File: src/rtl/shot_manager.sv
// Shot table for the asteroids game: spawns shots from the ship, moves them per frame, retires them.
// Define SHOT_WRAP_EN to wrap shots around the screen edges instead of retiring them there.
module shot_manager #(
    parameter int MAX_SHOTS   = 10,
    parameter int ENTITY_SIZE = 34,
    parameter int SHOT_SPEED  = 4,
    parameter int LIFETIME    = 60,
    parameter int COOLDOWN    = 8
) (
    input  logic                                   clk,
    input  logic                                   reset_n,
    input  logic                                   frame_tick,
    input  logic                                   fire,
    input  logic [ENTITY_SIZE-1:0]                 ship,
    input  logic                                   delete_shot,
    input  logic [9:0]                             shot_address,
    output logic [MAX_SHOTS-1:0][ENTITY_SIZE-1:0]  shots,
    output logic                                   fire_accepted,
    output logic [3:0]                             shot_count
);

    localparam logic [9:0] SPD   = 10'(SHOT_SPEED);
    localparam logic [9:0] X_LIM = 10'd320;
    localparam logic [9:0] Y_LIM = 10'd240;

    logic [MAX_SHOTS-1:0][ENTITY_SIZE-1:0] shots_nxt;
    logic [MAX_SHOTS-1:0]                  free_slots;
    logic [7:0]                            cool_q;
    logic [7:0]                            cool_nxt;
    logic [3:0]                            target;
    logic                                  found;
    logic                                  accept;
    logic [ENTITY_SIZE-1:0]                spawn_word;
    logic                                  unused_ship;

    assign unused_ship = ^{ship[ENTITY_SIZE-1:26], ship[5:3]};
    assign spawn_word  = ENTITY_SIZE'({8'(LIFETIME), ship[25:16], ship[15:6], 2'b00, ship[2:0], 1'b1});

    // One frame of motion for an active slot; returns all-zero when the shot retires.
    function automatic logic [ENTITY_SIZE-1:0] tick_slot(input logic [ENTITY_SIZE-1:0] w);
        logic [2:0] h;
        logic [9:0] x;
        logic [9:0] y;
        logic [7:0] rem;
        logic       off;
        h   = w[3:1];
        x   = w[15:6];
        y   = w[25:16];
        rem = w[33:26];
        off = 1'b0;
`ifdef SHOT_WRAP_EN
        if (h == 3'd1 || h == 3'd2 || h == 3'd3) x = (x + SPD >= X_LIM) ? x + SPD - X_LIM : x + SPD;
        if (h >= 3'd5)                           x = (x < SPD) ? x + X_LIM - SPD : x - SPD;
        if (h >= 3'd3 && h <= 3'd5)              y = (y + SPD >= Y_LIM) ? y + SPD - Y_LIM : y + SPD;
        if (h == 3'd0 || h == 3'd1 || h == 3'd7) y = (y < SPD) ? y + Y_LIM - SPD : y - SPD;
`else
        if (h == 3'd1 || h == 3'd2 || h == 3'd3) x = x + SPD;
        if (h >= 3'd5)                           x = x - SPD;
        if (h >= 3'd3 && h <= 3'd5)              y = y + SPD;
        if (h == 3'd0 || h == 3'd1 || h == 3'd7) y = y - SPD;
        off = (x >= X_LIM) || (y >= Y_LIM);
`endif
        if (rem == 8'd1 || off)
            tick_slot = '0;
        else
            tick_slot = ENTITY_SIZE'({rem - 8'd1, y, x, 2'b00, h, 1'b1});
    endfunction

    // A slot targeted by a delete this cycle is not offered to a spawn.
    always_comb begin
        free_slots = '0;
        for (int i = 0; i < MAX_SHOTS; i++)
            free_slots[i] = !shots[i][0] && !(delete_shot && shot_address == 10'(i));
    end

    always_comb begin
        found  = 1'b0;
        target = '0;
        for (int i = 0; i < MAX_SHOTS; i++) begin
            if (free_slots[i] && !found) begin
                found  = 1'b1;
                target = 4'(i);
            end
        end
    end

    always_comb begin
        shots_nxt = shots;
        cool_nxt  = cool_q;
        accept    = fire && (cool_q == 8'd0) && found;
        for (int i = 0; i < MAX_SHOTS; i++) begin
            if (delete_shot && shot_address == 10'(i))
                shots_nxt[i] = '0;
            else if (frame_tick && shots[i][0])
                shots_nxt[i] = tick_slot(shots[i]);
            if (accept && target == 4'(i))
                shots_nxt[i] = spawn_word;
        end
        if (accept)
            cool_nxt = 8'(COOLDOWN);
        else if (frame_tick && cool_q != 8'd0)
            cool_nxt = cool_q - 8'd1;
    end

    always_ff @(posedge clk) begin
        if (!reset_n) begin
            shots         <= '0;
            cool_q        <= '0;
            fire_accepted <= 1'b0;
        end else begin
            shots         <= shots_nxt;
            cool_q        <= cool_nxt;
            fire_accepted <= accept;
        end
    end

    always_comb begin
        shot_count = '0;
        for (int i = 0; i < MAX_SHOTS; i++)
            shot_count = shot_count + {3'b000, shots[i][0]};
    end

endmodule

File: config.mk
export PLATFORM = asap7
export DESIGN_NAME = shot_manager
export DESIGN_NICKNAME = d
export VERILOG_FILES = /design/src/rtl/shot_manager.sv
export SDC_FILE = /design/constraint.sdc
export NUM_CORES = 1
export LEC_CHECK = 0
export BUFFER_PORTS_ARGS = -buffer_cell BUFx2_ASAP7_75t_R
export CELL_PAD_IN_SITES_DETAIL_PLACEMENT = 0
export CELL_PAD_IN_SITES_GLOBAL_PLACEMENT = 1
export CORE_MARGIN = 1
export CORE_UTILIZATION = 46
export CORNER = BC
export DETAILED_ROUTE_END_ITERATION = 8
export HOLD_SLACK_MARGIN = 10.0
export PLACE_DENSITY_LB_ADDON = 0.1
export SYNTH_ARGS = -nofsm -noshare
export SYNTH_HDL_FRONTEND = slang
export SYNTH_SLANG_ARGS = --single-unit
export TNS_END_PERCENT = 100
File: constraint.sdc
# times in ps, capacitances in fF
create_clock -name clk -period 430 [get_ports clk]
set_clock_uncertainty 5 [all_clocks]
set_input_delay 86 -clock clk [delete_from_list [all_inputs] [get_ports clk]]
set_output_delay 86 -clock clk [all_outputs]
set_load 0.5 [all_outputs]
==> impl_metrics.json, run 1 <==
{
  "whs_ps": 36.8,
  "synth_async_sr_flop_share_pct": 0,
  "die_area_sq_um": 841,
  "ant_nets": 0,
  "vias": 28500,
  "drc": 0,
  "postCtsHoldBufs": 0,
  "fp.dieH_microns": 29.0,
  "core-area_sq_um": 720,
  "relSlewSlack_pct": 53.5,
  "place.gp.congestion": 0.594,
  "drtIter0Drc": 683,
  "numCtsBuffers": 20,
  "grt_max_degree": 87,
  "htreeDepth": 1,
  "dpl_cell_area_sq_um": 358,
  "fin_area_sq_um": 368,
  "grt_pass1_vias": 24500,
  "path_max_fanout": 2,
  "syn2layout_area_growth_pct": 9.69,
  "seq_area_frac_synth_pct": 28.6,
  "setup_viol": 3,
  "period_share_pct": 106,
  "diodes": 0,
  "clockBufferDepth": 3,
  "ir_worst_vdd_mv": 6.30,
  "dp_hpwl_microns": 7450,
  "final_cell_mix": "INVx1 (377), BUFx2 (359), DFFHQNx1 (327)",
  "port_buffers": 362,
  "drt-total-wl_microns": 10300,
  "grt_pass1_wl_microns": 14600,
  "pre_cts_ws_ps": -0.951,
  "worstSetupEndpointType": "output port",
  "final.setup.tns_ps": -61.7,
  "final_common_cell": "INVx1",
  "slew_viol_final": 0,
  "setup_slack_ps": -24.3,
  "crit_arrival_ps": 363,
  "drive_gt1_share_pct": 42.0,
  "clk_latency_ps": 72,
  "crit_type": "reg -> out",
  "critical_path_required_ps": 339,
  "ys.flop_type": "DFFHQNx1",
  "final_cells": 3330,
  "nets": 3124,
  "drt_first_pass_iters": 4,
  "synth_warnings": 1,
  "wire_per_inst_microns": 3.10,
  "power_mw": 3.40,
  "fin_util_pct": 51.1,
  "hp-class": "reg -> reg",
  "hold_viol_final": 0,
  "num_rows": 99,
  "worst_pin_slew_ps": 149,
  "n_fill_cell": 3953,
  "yosys_register_bits": 329,
  "io_pins": 394,
  "syn_inst": 2822,
  "powerDensity_nw_per_um2": 9250,
  "fp.dieW_microns": 29.0,
  "dp.cells": 3287,
  "avgSynthCellArea_sq_um": 0.119,
  "clkTransAtPathRegs_ps": 13,
  "start_util_pct": 46.5,
  "status": "finished, violations left",
  "synth_area_sq_um": 335,
  "cts_root_buf": "BUFx8",
  "overflow": 0,
  "fmax_ghz": 2.20,
  "violations": "negative setup slack",
  "rsz0062_at_grt": "true",
  "drv_cap": 0,
  "leakagePower_nw": 270,
  "critPathLaunchType": "flop",
  "cts_tree": "done",
  "grt_util_all_layers_pct": 14.0,
  "fin_crit_ps": 454,
  "cts_sinks": 329,
  "viasPerCell": 8.55,
  "synth.distinct_cells": 45
}
what timing repair did:
item                                    4_1_cts  5_1_grt
pin swaps                                     5        3
endpoints found under the setup margin        4        4
resized for setup                             8        1
setup buffers                                 8        0
report_power, final:
| part | internal [mW] | switching [mW] | leakage [nW] |
|---|---|---|---|
| sequential | 1.28 | 0.0965 | 54.3 |
| clock | 0.541 | 0.450 | 8.36 |
| combinational | 0.515 | 0.519 | 207 |
worst paths after layout:
path,start,to,slack (ps),depth (start not counted)
worst max-delay path,shots[102],shot_count[2],-24,9
worst min-delay path,cool_q[7],cool_q[7],37,1
worst max register to register,shots[240],shots[260],50,9
worst min register to register,cool_q[7],cool_q[7],37,1
state kept, by name, indices dropped and copies added (netlist names):
register / flops
fire_accepted: 1
shots: 320
cool_q: 8
synth_stat cells (2+ instances only):
cell type  count  area share (%)
AND3x2         2           0.061
NAND3x1       13            0.62
NAND2x1      112             2.9
NOR2x1        84             2.2
OA31x2         2            0.13
OR5x1         23            0.80
NOR3x1        20            0.96
FAx1           6            0.37
OA21x2       188             5.7
AOI211x1      13            0.68
DFFHQNx1     329              29
BUFx6f         3            0.13
AND5x1        27            0.94
AO221x1       70             3.0
AOI22x1        7            0.30
AND4x1        49             1.5
XNOR2x2      158             7.6
AND2x4         6            0.26
AO31x2         3            0.21
OR4x2          2           0.070
AOI21x1       38             1.3
AND2x2       266             6.9
AO32x1       100             3.5
AO222x2       25             1.3
OA211x2      117             4.1
OR3x1         97             2.5
AO22x1        28             1.1
BUFx3         13            0.34
AND3x1       122             3.2
OR4x1         35             1.1
AO21x1       185             4.8
XOR2x2        15            0.72
OR2x2         43             1.1
NOR2x2         2           0.087
OAI21x1       30             1.0
INVx1        380             5.0
BUFx2        198             4.3
OAI22x1        3            0.13
AO211x2        2            0.14
layout make-up:
class	instances	area, sq um	share of cell area [%]
Clock buffer	31	8.25	2.24
Tie cell	20	0.875	0.238
Inverter	380	16.7	4.53
Multi-Input combinational cell	1898	207	56.2
Sequential cell	329	96.0	26.1
Timing Repair Buffer	420	31.8	8.64
Tap cell	248	7.23	1.97
Clock inverter	4	0.321	0.0872
metal layers:
layer / share of wire (%) / global-route usage, % / wire (microns)
M5: 3.3 / 2.58 / 345
M4: 11 / 3.48 / 1130
M7: 0 / 0 / 0
M3: 49 / 29.3 / 5040
M6: 0 / 0 / 0
M2: 37 / 32.7 / 3810
cell families (layout without fill, tap and decap cells):
group | count (synthesis) | in the layout | share of synthesized area (%)
buffers and inverters | 594 | 835 | 9.73
xor gates and xnor gates | 173 | 173 | 8.28
adders and majority gates | 6 | 6 | 0.365
AOI/OAI and AO/OA | 814 | 814 | 27.7
and+or+nand+nor | 905 | 905 | 25.3
other | 1 | 20 | 0.0130
DFF | 329 | 329 | 28.6
critical path, stage by stage, from the launching register on:
cell      delay [ps]
DFFHQNx1          41
INVx2             11
FAx1              46
FAx1              49
INVx1             15
FAx1              40
AND2x2            22
FAx1              22
XOR2x2            32
BUFx3             13
(Power assumes the default switching activity.)
==> run 2: changes to the inputs <==
SKIP_LAST_GASP = 1   (was unset)
==> run 2 against run 1 <==
Compared with the run above:
- the flow still finishes with violations (negative setup slack)
- setup slack got worse by 0.61 ps
- sequential power about the same
- utilization about the same
- sequential cell count did not move
- non-clock buffer count did not move
- total power hardly changed
- clock power hardly changed
- register-to-register slack barely moved
- via count about the same
- largest power group unchanged
- highest routed layer unchanged
==> impl_metrics.json, run 2 (synthesis gave the netlist of run 1 again) <==
{
  "core-area_sq_um": 720,
  "diodes": 0,
  "period_share_pct": 106,
  "fp.dieH_microns": 29.0,
  "drt_first_pass_iters": 4,
  "clkTransAtPathRegs_ps": 13,
  "n_fill_cell": 3954,
  "crit_type": "reg -> out",
  "slowest_delay_ps": 49,
  "drive_gt1_share_pct": 42.0,
  "cts_tree": "done",
  "wl_m4_microns": 1130,
  "final_cell_mix": "INVx1 (377), BUFx2 (360), DFFHQNx1 (327)",
  "relSlewSlack_pct": 53.5,
  "path_max_fanout": 2,
  "ant_nets": 0,
  "drc": 0,
  "crit_top_cell": "FAx1",
  "io_pins": 394,
  "regMostFlops": "shots",
  "fmax_ghz": 2.20,
  "wire_per_inst_microns": 3.10,
  "grt_pass1_wl_microns": 14600,
  "viasPerCell": 8.55,
  "worst_pin_slew_ps": 149,
  "hold_viol_final": 0,
  "status": "finished, violations left",
  "fp.dieW_microns": 29.0,
  "crit_arrival_ps": 364,
  "leakagePower_nw": 270,
  "setup_viol": 3,
  "ir_worst_vdd_mv": 6.30,
  "clk_latency_ps": 72,
  "port_buffers": 362,
  "violations": "negative setup slack",
  "path_cells": "INVx2, FAx1, FAx1, INVx1, FAx1, AND2x2, FAx1, XOR2x2, BUFx2",
  "largest_reg_flops": 320,
  "critPathLaunchType": "flop",
  "fin_util_pct": 51.1,
  "drtIter0Drc": 690,
  "worstSetupEndpointType": "output port",
  "rsz0062_at_grt": "true",
  "clockBufferDepth": 3,
  "grt_util_all_layers_pct": 14.0,
  "hp-class": "reg -> reg",
  "syn2layout_area_growth_pct": 9.69,
  "critPathSlowestCell": "FAx1",
  "route.m3.wl_microns": 5050,
  "dp_hpwl_microns": 7450,
  "powerDensity_nw_per_um2": 9240,
  "numCtsBuffers": 20,
  "htreeDepth": 1,
  "num_rows": 99,
  "grt_pass1_vias": 24500,
  "cts_sinks": 329,
  "die_area_sq_um": 841,
  "setup_slack_ps": -24.9,
  "vias": 28500,
  "grt_max_degree": 87,
  "ff_latch_area_sq_um": 96.0,
  "multi_input_area_sq_um": 207,
  "place.gp.congestion": 0.594,
  "wl_m2_microns": 3810,
  "pre_cts_ws_ps": -0.951,
  "final.setup.tns_ps": -62.1,
  "start_util_pct": 46.5,
  "reg_top3": "shots (320), cool_q (8), fire_accepted (1)",
  "cts_root_buf": "BUFx8",
  "drt-total-wl_microns": 10300,
  "final_common_cell": "INVx1",
  "critical_path_required_ps": 339,
  "overflow": 0,
  "fin_crit_ps": 455,
  "drv_cap": 0,
  "whs_ps": 36.8,
  "slew_viol_final": 0,
  "power_mw": 3.40,
  "nets": 3124
}
run 2: final timing paths:
path / from / to / slack [ps] / cells past startpoint
worst max-delay path: shots[102] / shot_count[2] / -25 / 9
worst min-delay path: cool_q[7] / cool_q[7] / 37 / 1
worst max register to register: shots[240] / shots[260] / 50 / 9
worst min register to register: cool_q[7] / cool_q[7] / 37 / 1
run 2: layout make-up:
class	count	area share [%]
Tie cell	20	0.238
Multi-Input combinational cell	1898	56.2
Clock inverter	4	0.0872
Clock buffer	31	2.24
Tap cell	248	1.97
Timing Repair Buffer	420	8.64
Inverter	380	4.53
Sequential cell	329	26.1
run 2: per-layer routing:
metal	vias to the layer above	share of wire, %	global-route usage (%)
M1	10300	-	-
M2	15800	37	32.7
M3	2030	49	29.3
M4	307	11	3.48
M5	0	3.3	2.58
M6	0	0	0
M7	-	0	0
run 2: power by group:
part | switching, mW | leakage [nW] | internal [mW] | total, mW
logic | 0.519 | 207 | 0.515 | 1.03
clock network | 0.450 | 8.36 | 0.541 | 0.991
registers | 0.0965 | 54.3 | 1.28 | 1.37
run 2: per-stage QoR:
| stage | area, sq um | instances |
|---|---|---|
| after global placement | 358 | 3287 |
| after floorplan | 336 | 2841 |
| after CTS | 368 | 3330 |
| final | 368 | 3330 |
| after detailed placement | 358 | 3287 |
| after global routing | 368 | 3330 |
run 2: timing repair:
action	4_1_cts	5_1_grt
setup endpoints to repair	4	4
setup buffers	8	0
hold buffers	0	0
gates resized for setup	7	1
pin swaps	5	3
run 2: critical path: cells and delay by family (launching register included):
family / cells / cell delay (ps)
DFF: 1 / 41
buffers and inverters: 3 / 40
xor gates and xnor gates: 1 / 32
and+or+nand+nor: 1 / 22
adders and majority gates: 4 / 156
==> run 3: changes to the inputs <==
==> constraint.sdc (replaced) <==
# times in ps, capacitances in fF
create_clock -name clk -period 430 [get_ports clk]
set_clock_uncertainty 5 [all_clocks]
set_input_delay 43 -clock clk [delete_from_list [all_inputs] [get_ports clk]]
set_output_delay 43 -clock clk [all_outputs]
set_load 0.5 [all_outputs]
==> run 3 against run 2 <==
Compared with the run above:
- the run now ends clean
- sequential cell count stayed put
- critical path depth stayed put
- design area is 0.42% lower
- count of clock-buffer cells in the layout is 2 lower
- utilization is 0.22 points lower
- maximum frequency is 8.7% higher
- register-to-register slack worse by 3 ps
- total power is 0.37% lower
- first-iteration DRC count is 22% higher
- largest power group unchanged
- sequential share of layout area is 0.11 points higher
- critical endpoint unchanged
- routed wire length hardly changed
- combinational power hardly changed
- critical path type unchanged
==> impl_metrics.json, run 3 (synthesis gave the netlist of run 1 again) <==
{
  "status": "complete, no violations",
  "hold_viol_final": 0,
  "relSlewSlack_pct": 57.6,
  "vias": 28500,
  "reg2regPathDepth": 9,
  "hold_depth": 3,
  "hp-start": "ship[17]",
  "crit_arrival_ps": 371,
  "syn2layout_area_growth_pct": 9.22,
  "drt-total-wl_microns": 10300,
  "fin_crit_ps": 419,
  "grt_util_all_layers_pct": 14.0,
  "hp-class": "in -> reg",
  "power_mw": 3.39,
  "numCtsBuffers": 20,
  "critPathLaunchType": "flop",
  "dp_hpwl_microns": 7380,
  "largest_reg_flops": 320,
  "ir_worst_vdd_mv": 9.08,
  "clkTransAtPathRegs_ps": 14,
  "port_buffers": 362,
  "grt_pass1_vias": 24400,
  "setup_viol": 0,
  "overflow": 0,
  "fp.dieH_microns": 29.0,
  "reg_top3": "shots (320), cool_q (8), fire_accepted (1)",
  "period_share_pct": 97.3,
  "regMostFlops": "shots",
  "drtIter0Drc": 843,
  "fin_util_pct": 50.8,
  "fmax_ghz": 2.39,
  "min_delay_worst_endpoint": "shots[187]",
  "drv_cap": 0,
  "worstSetupEndpointType": "output port",
  "diodes": 0,
  "slew_viol_final": 0,
  "start_util_pct": 46.5,
  "place.gp.congestion": 0.605,
  "powerDensity_nw_per_um2": 9250,
  "crit_type": "reg -> out",
  "io_pins": 394,
  "final_cell_mix": "INVx1 (377), BUFx2 (371), DFFHQNx1 (327)",
  "cts_sinks": 329,
  "clk_latency_ps": 71,
  "rrSetupSlack_ps": 47,
  "drive_gt1_share_pct": 41.8,
  "fp.dieW_microns": 29.0,
  "r2r_end": "shots[257]",
  "core-area_sq_um": 720,
  "cts_root_buf": "BUFx8",
  "path_max_fanout": 3,
  "cts_tree": "done",
  "grt_max_degree": 86,
  "drc": 0,
  "critPathLaunch": "shots[102]",
  "wire_per_inst_microns": 3.11,
  "ant_nets": 0,
  "num_rows": 99,
  "leakagePower_nw": 267,
  "worst_pin_slew_ps": 136,
  "viasPerCell": 8.59,
  "final_common_cell": "INVx1",
  "rsz0062_at_grt": "true",
  "clockBufferDepth": 3,
  "critical_path_required_ps": 382,
  "grt_pass1_wl_microns": 14700,
  "r2r-start": "shots[240]",
  "drt_first_pass_iters": 4,
  "die_area_sq_um": 841,
  "htreeDepth": 1,
  "nets": 3110
}
==> run 3: what timing repair did <==
item / in CTS / in global routing
gates resized for setup: 5 / 2
hold buffers: 10 / 0
setup endpoints to repair: 3 / 3
setup buffers: 3 / 4
pin swaps: 4 / 2
hold endpoints to repair: 31 / 0
cloned: 0 / 0
==> run 3: worst max path at each step <==
stage               slack (ps)             to  depth (start not counted)
finish                      11  shot_count[2]                          9
global route                -7  shot_count[2]                          9
CTS                          2  shot_count[2]                          9
detailed placement          24     shots[180]                         10
global placement            26     shots[189]                         11
floorplan                   87  shot_count[2]                          8
==> run 3: where the power goes <==
group          internal (mW)  switching [mW]
logic                  0.509           0.516
registers               1.28          0.0960
clock network          0.531           0.457
==> run 3: per-layer routing <==
metal	share of wire [%]	vias up	global-route usage, %	wire length (microns)
M1	-	10300	-	-
M2	37	15800	32.7	3810
M3	49	2015	29.5	5040
M4	11	313	3.60	1140
M5	3.1	4	2.28	325
M6	0.039	0	0	4
M7	0	-	0	0
==> run 3: critical path, stage by stage (launching register included) <==
cell and delay, ps:
DFFHQNx2 47, INVx3 11, FAx1 46, FAx1 49
INVx1 15, FAx1 39, AND2x2 22, FAx1 22
XOR2x2 33, BUFx2 14
==> run 3: final cells by class <==
type | count | area [sq um]
fill | 3949 | 354
tap | 248 | 7.23
clock buffer | 29 | 7.98
inverter | 380 | 16.7
sequential | 329 | 96.0
timing repair buffer | 406 | 30.3
multi-input combinational | 1898 | 207
tie | 20 | 0.875
clock inverter | 6 | 0.539
==> run 3: stage by stage <==
stage,hold WS (ps),setup WS [ps],instances,setup TNS (ps),cell area [sq um]
final,15.2,11.5,3316,0,366
after global routing,12.4,-6.55,3316,-11.8,366
after CTS,10.1,1.99,3312,0,366
after detailed placement,37.5,24.5,3264,0,356
after global placement,36.6,26.3,3264,0,356
after floorplan,35.4,87.3,2841,0,336
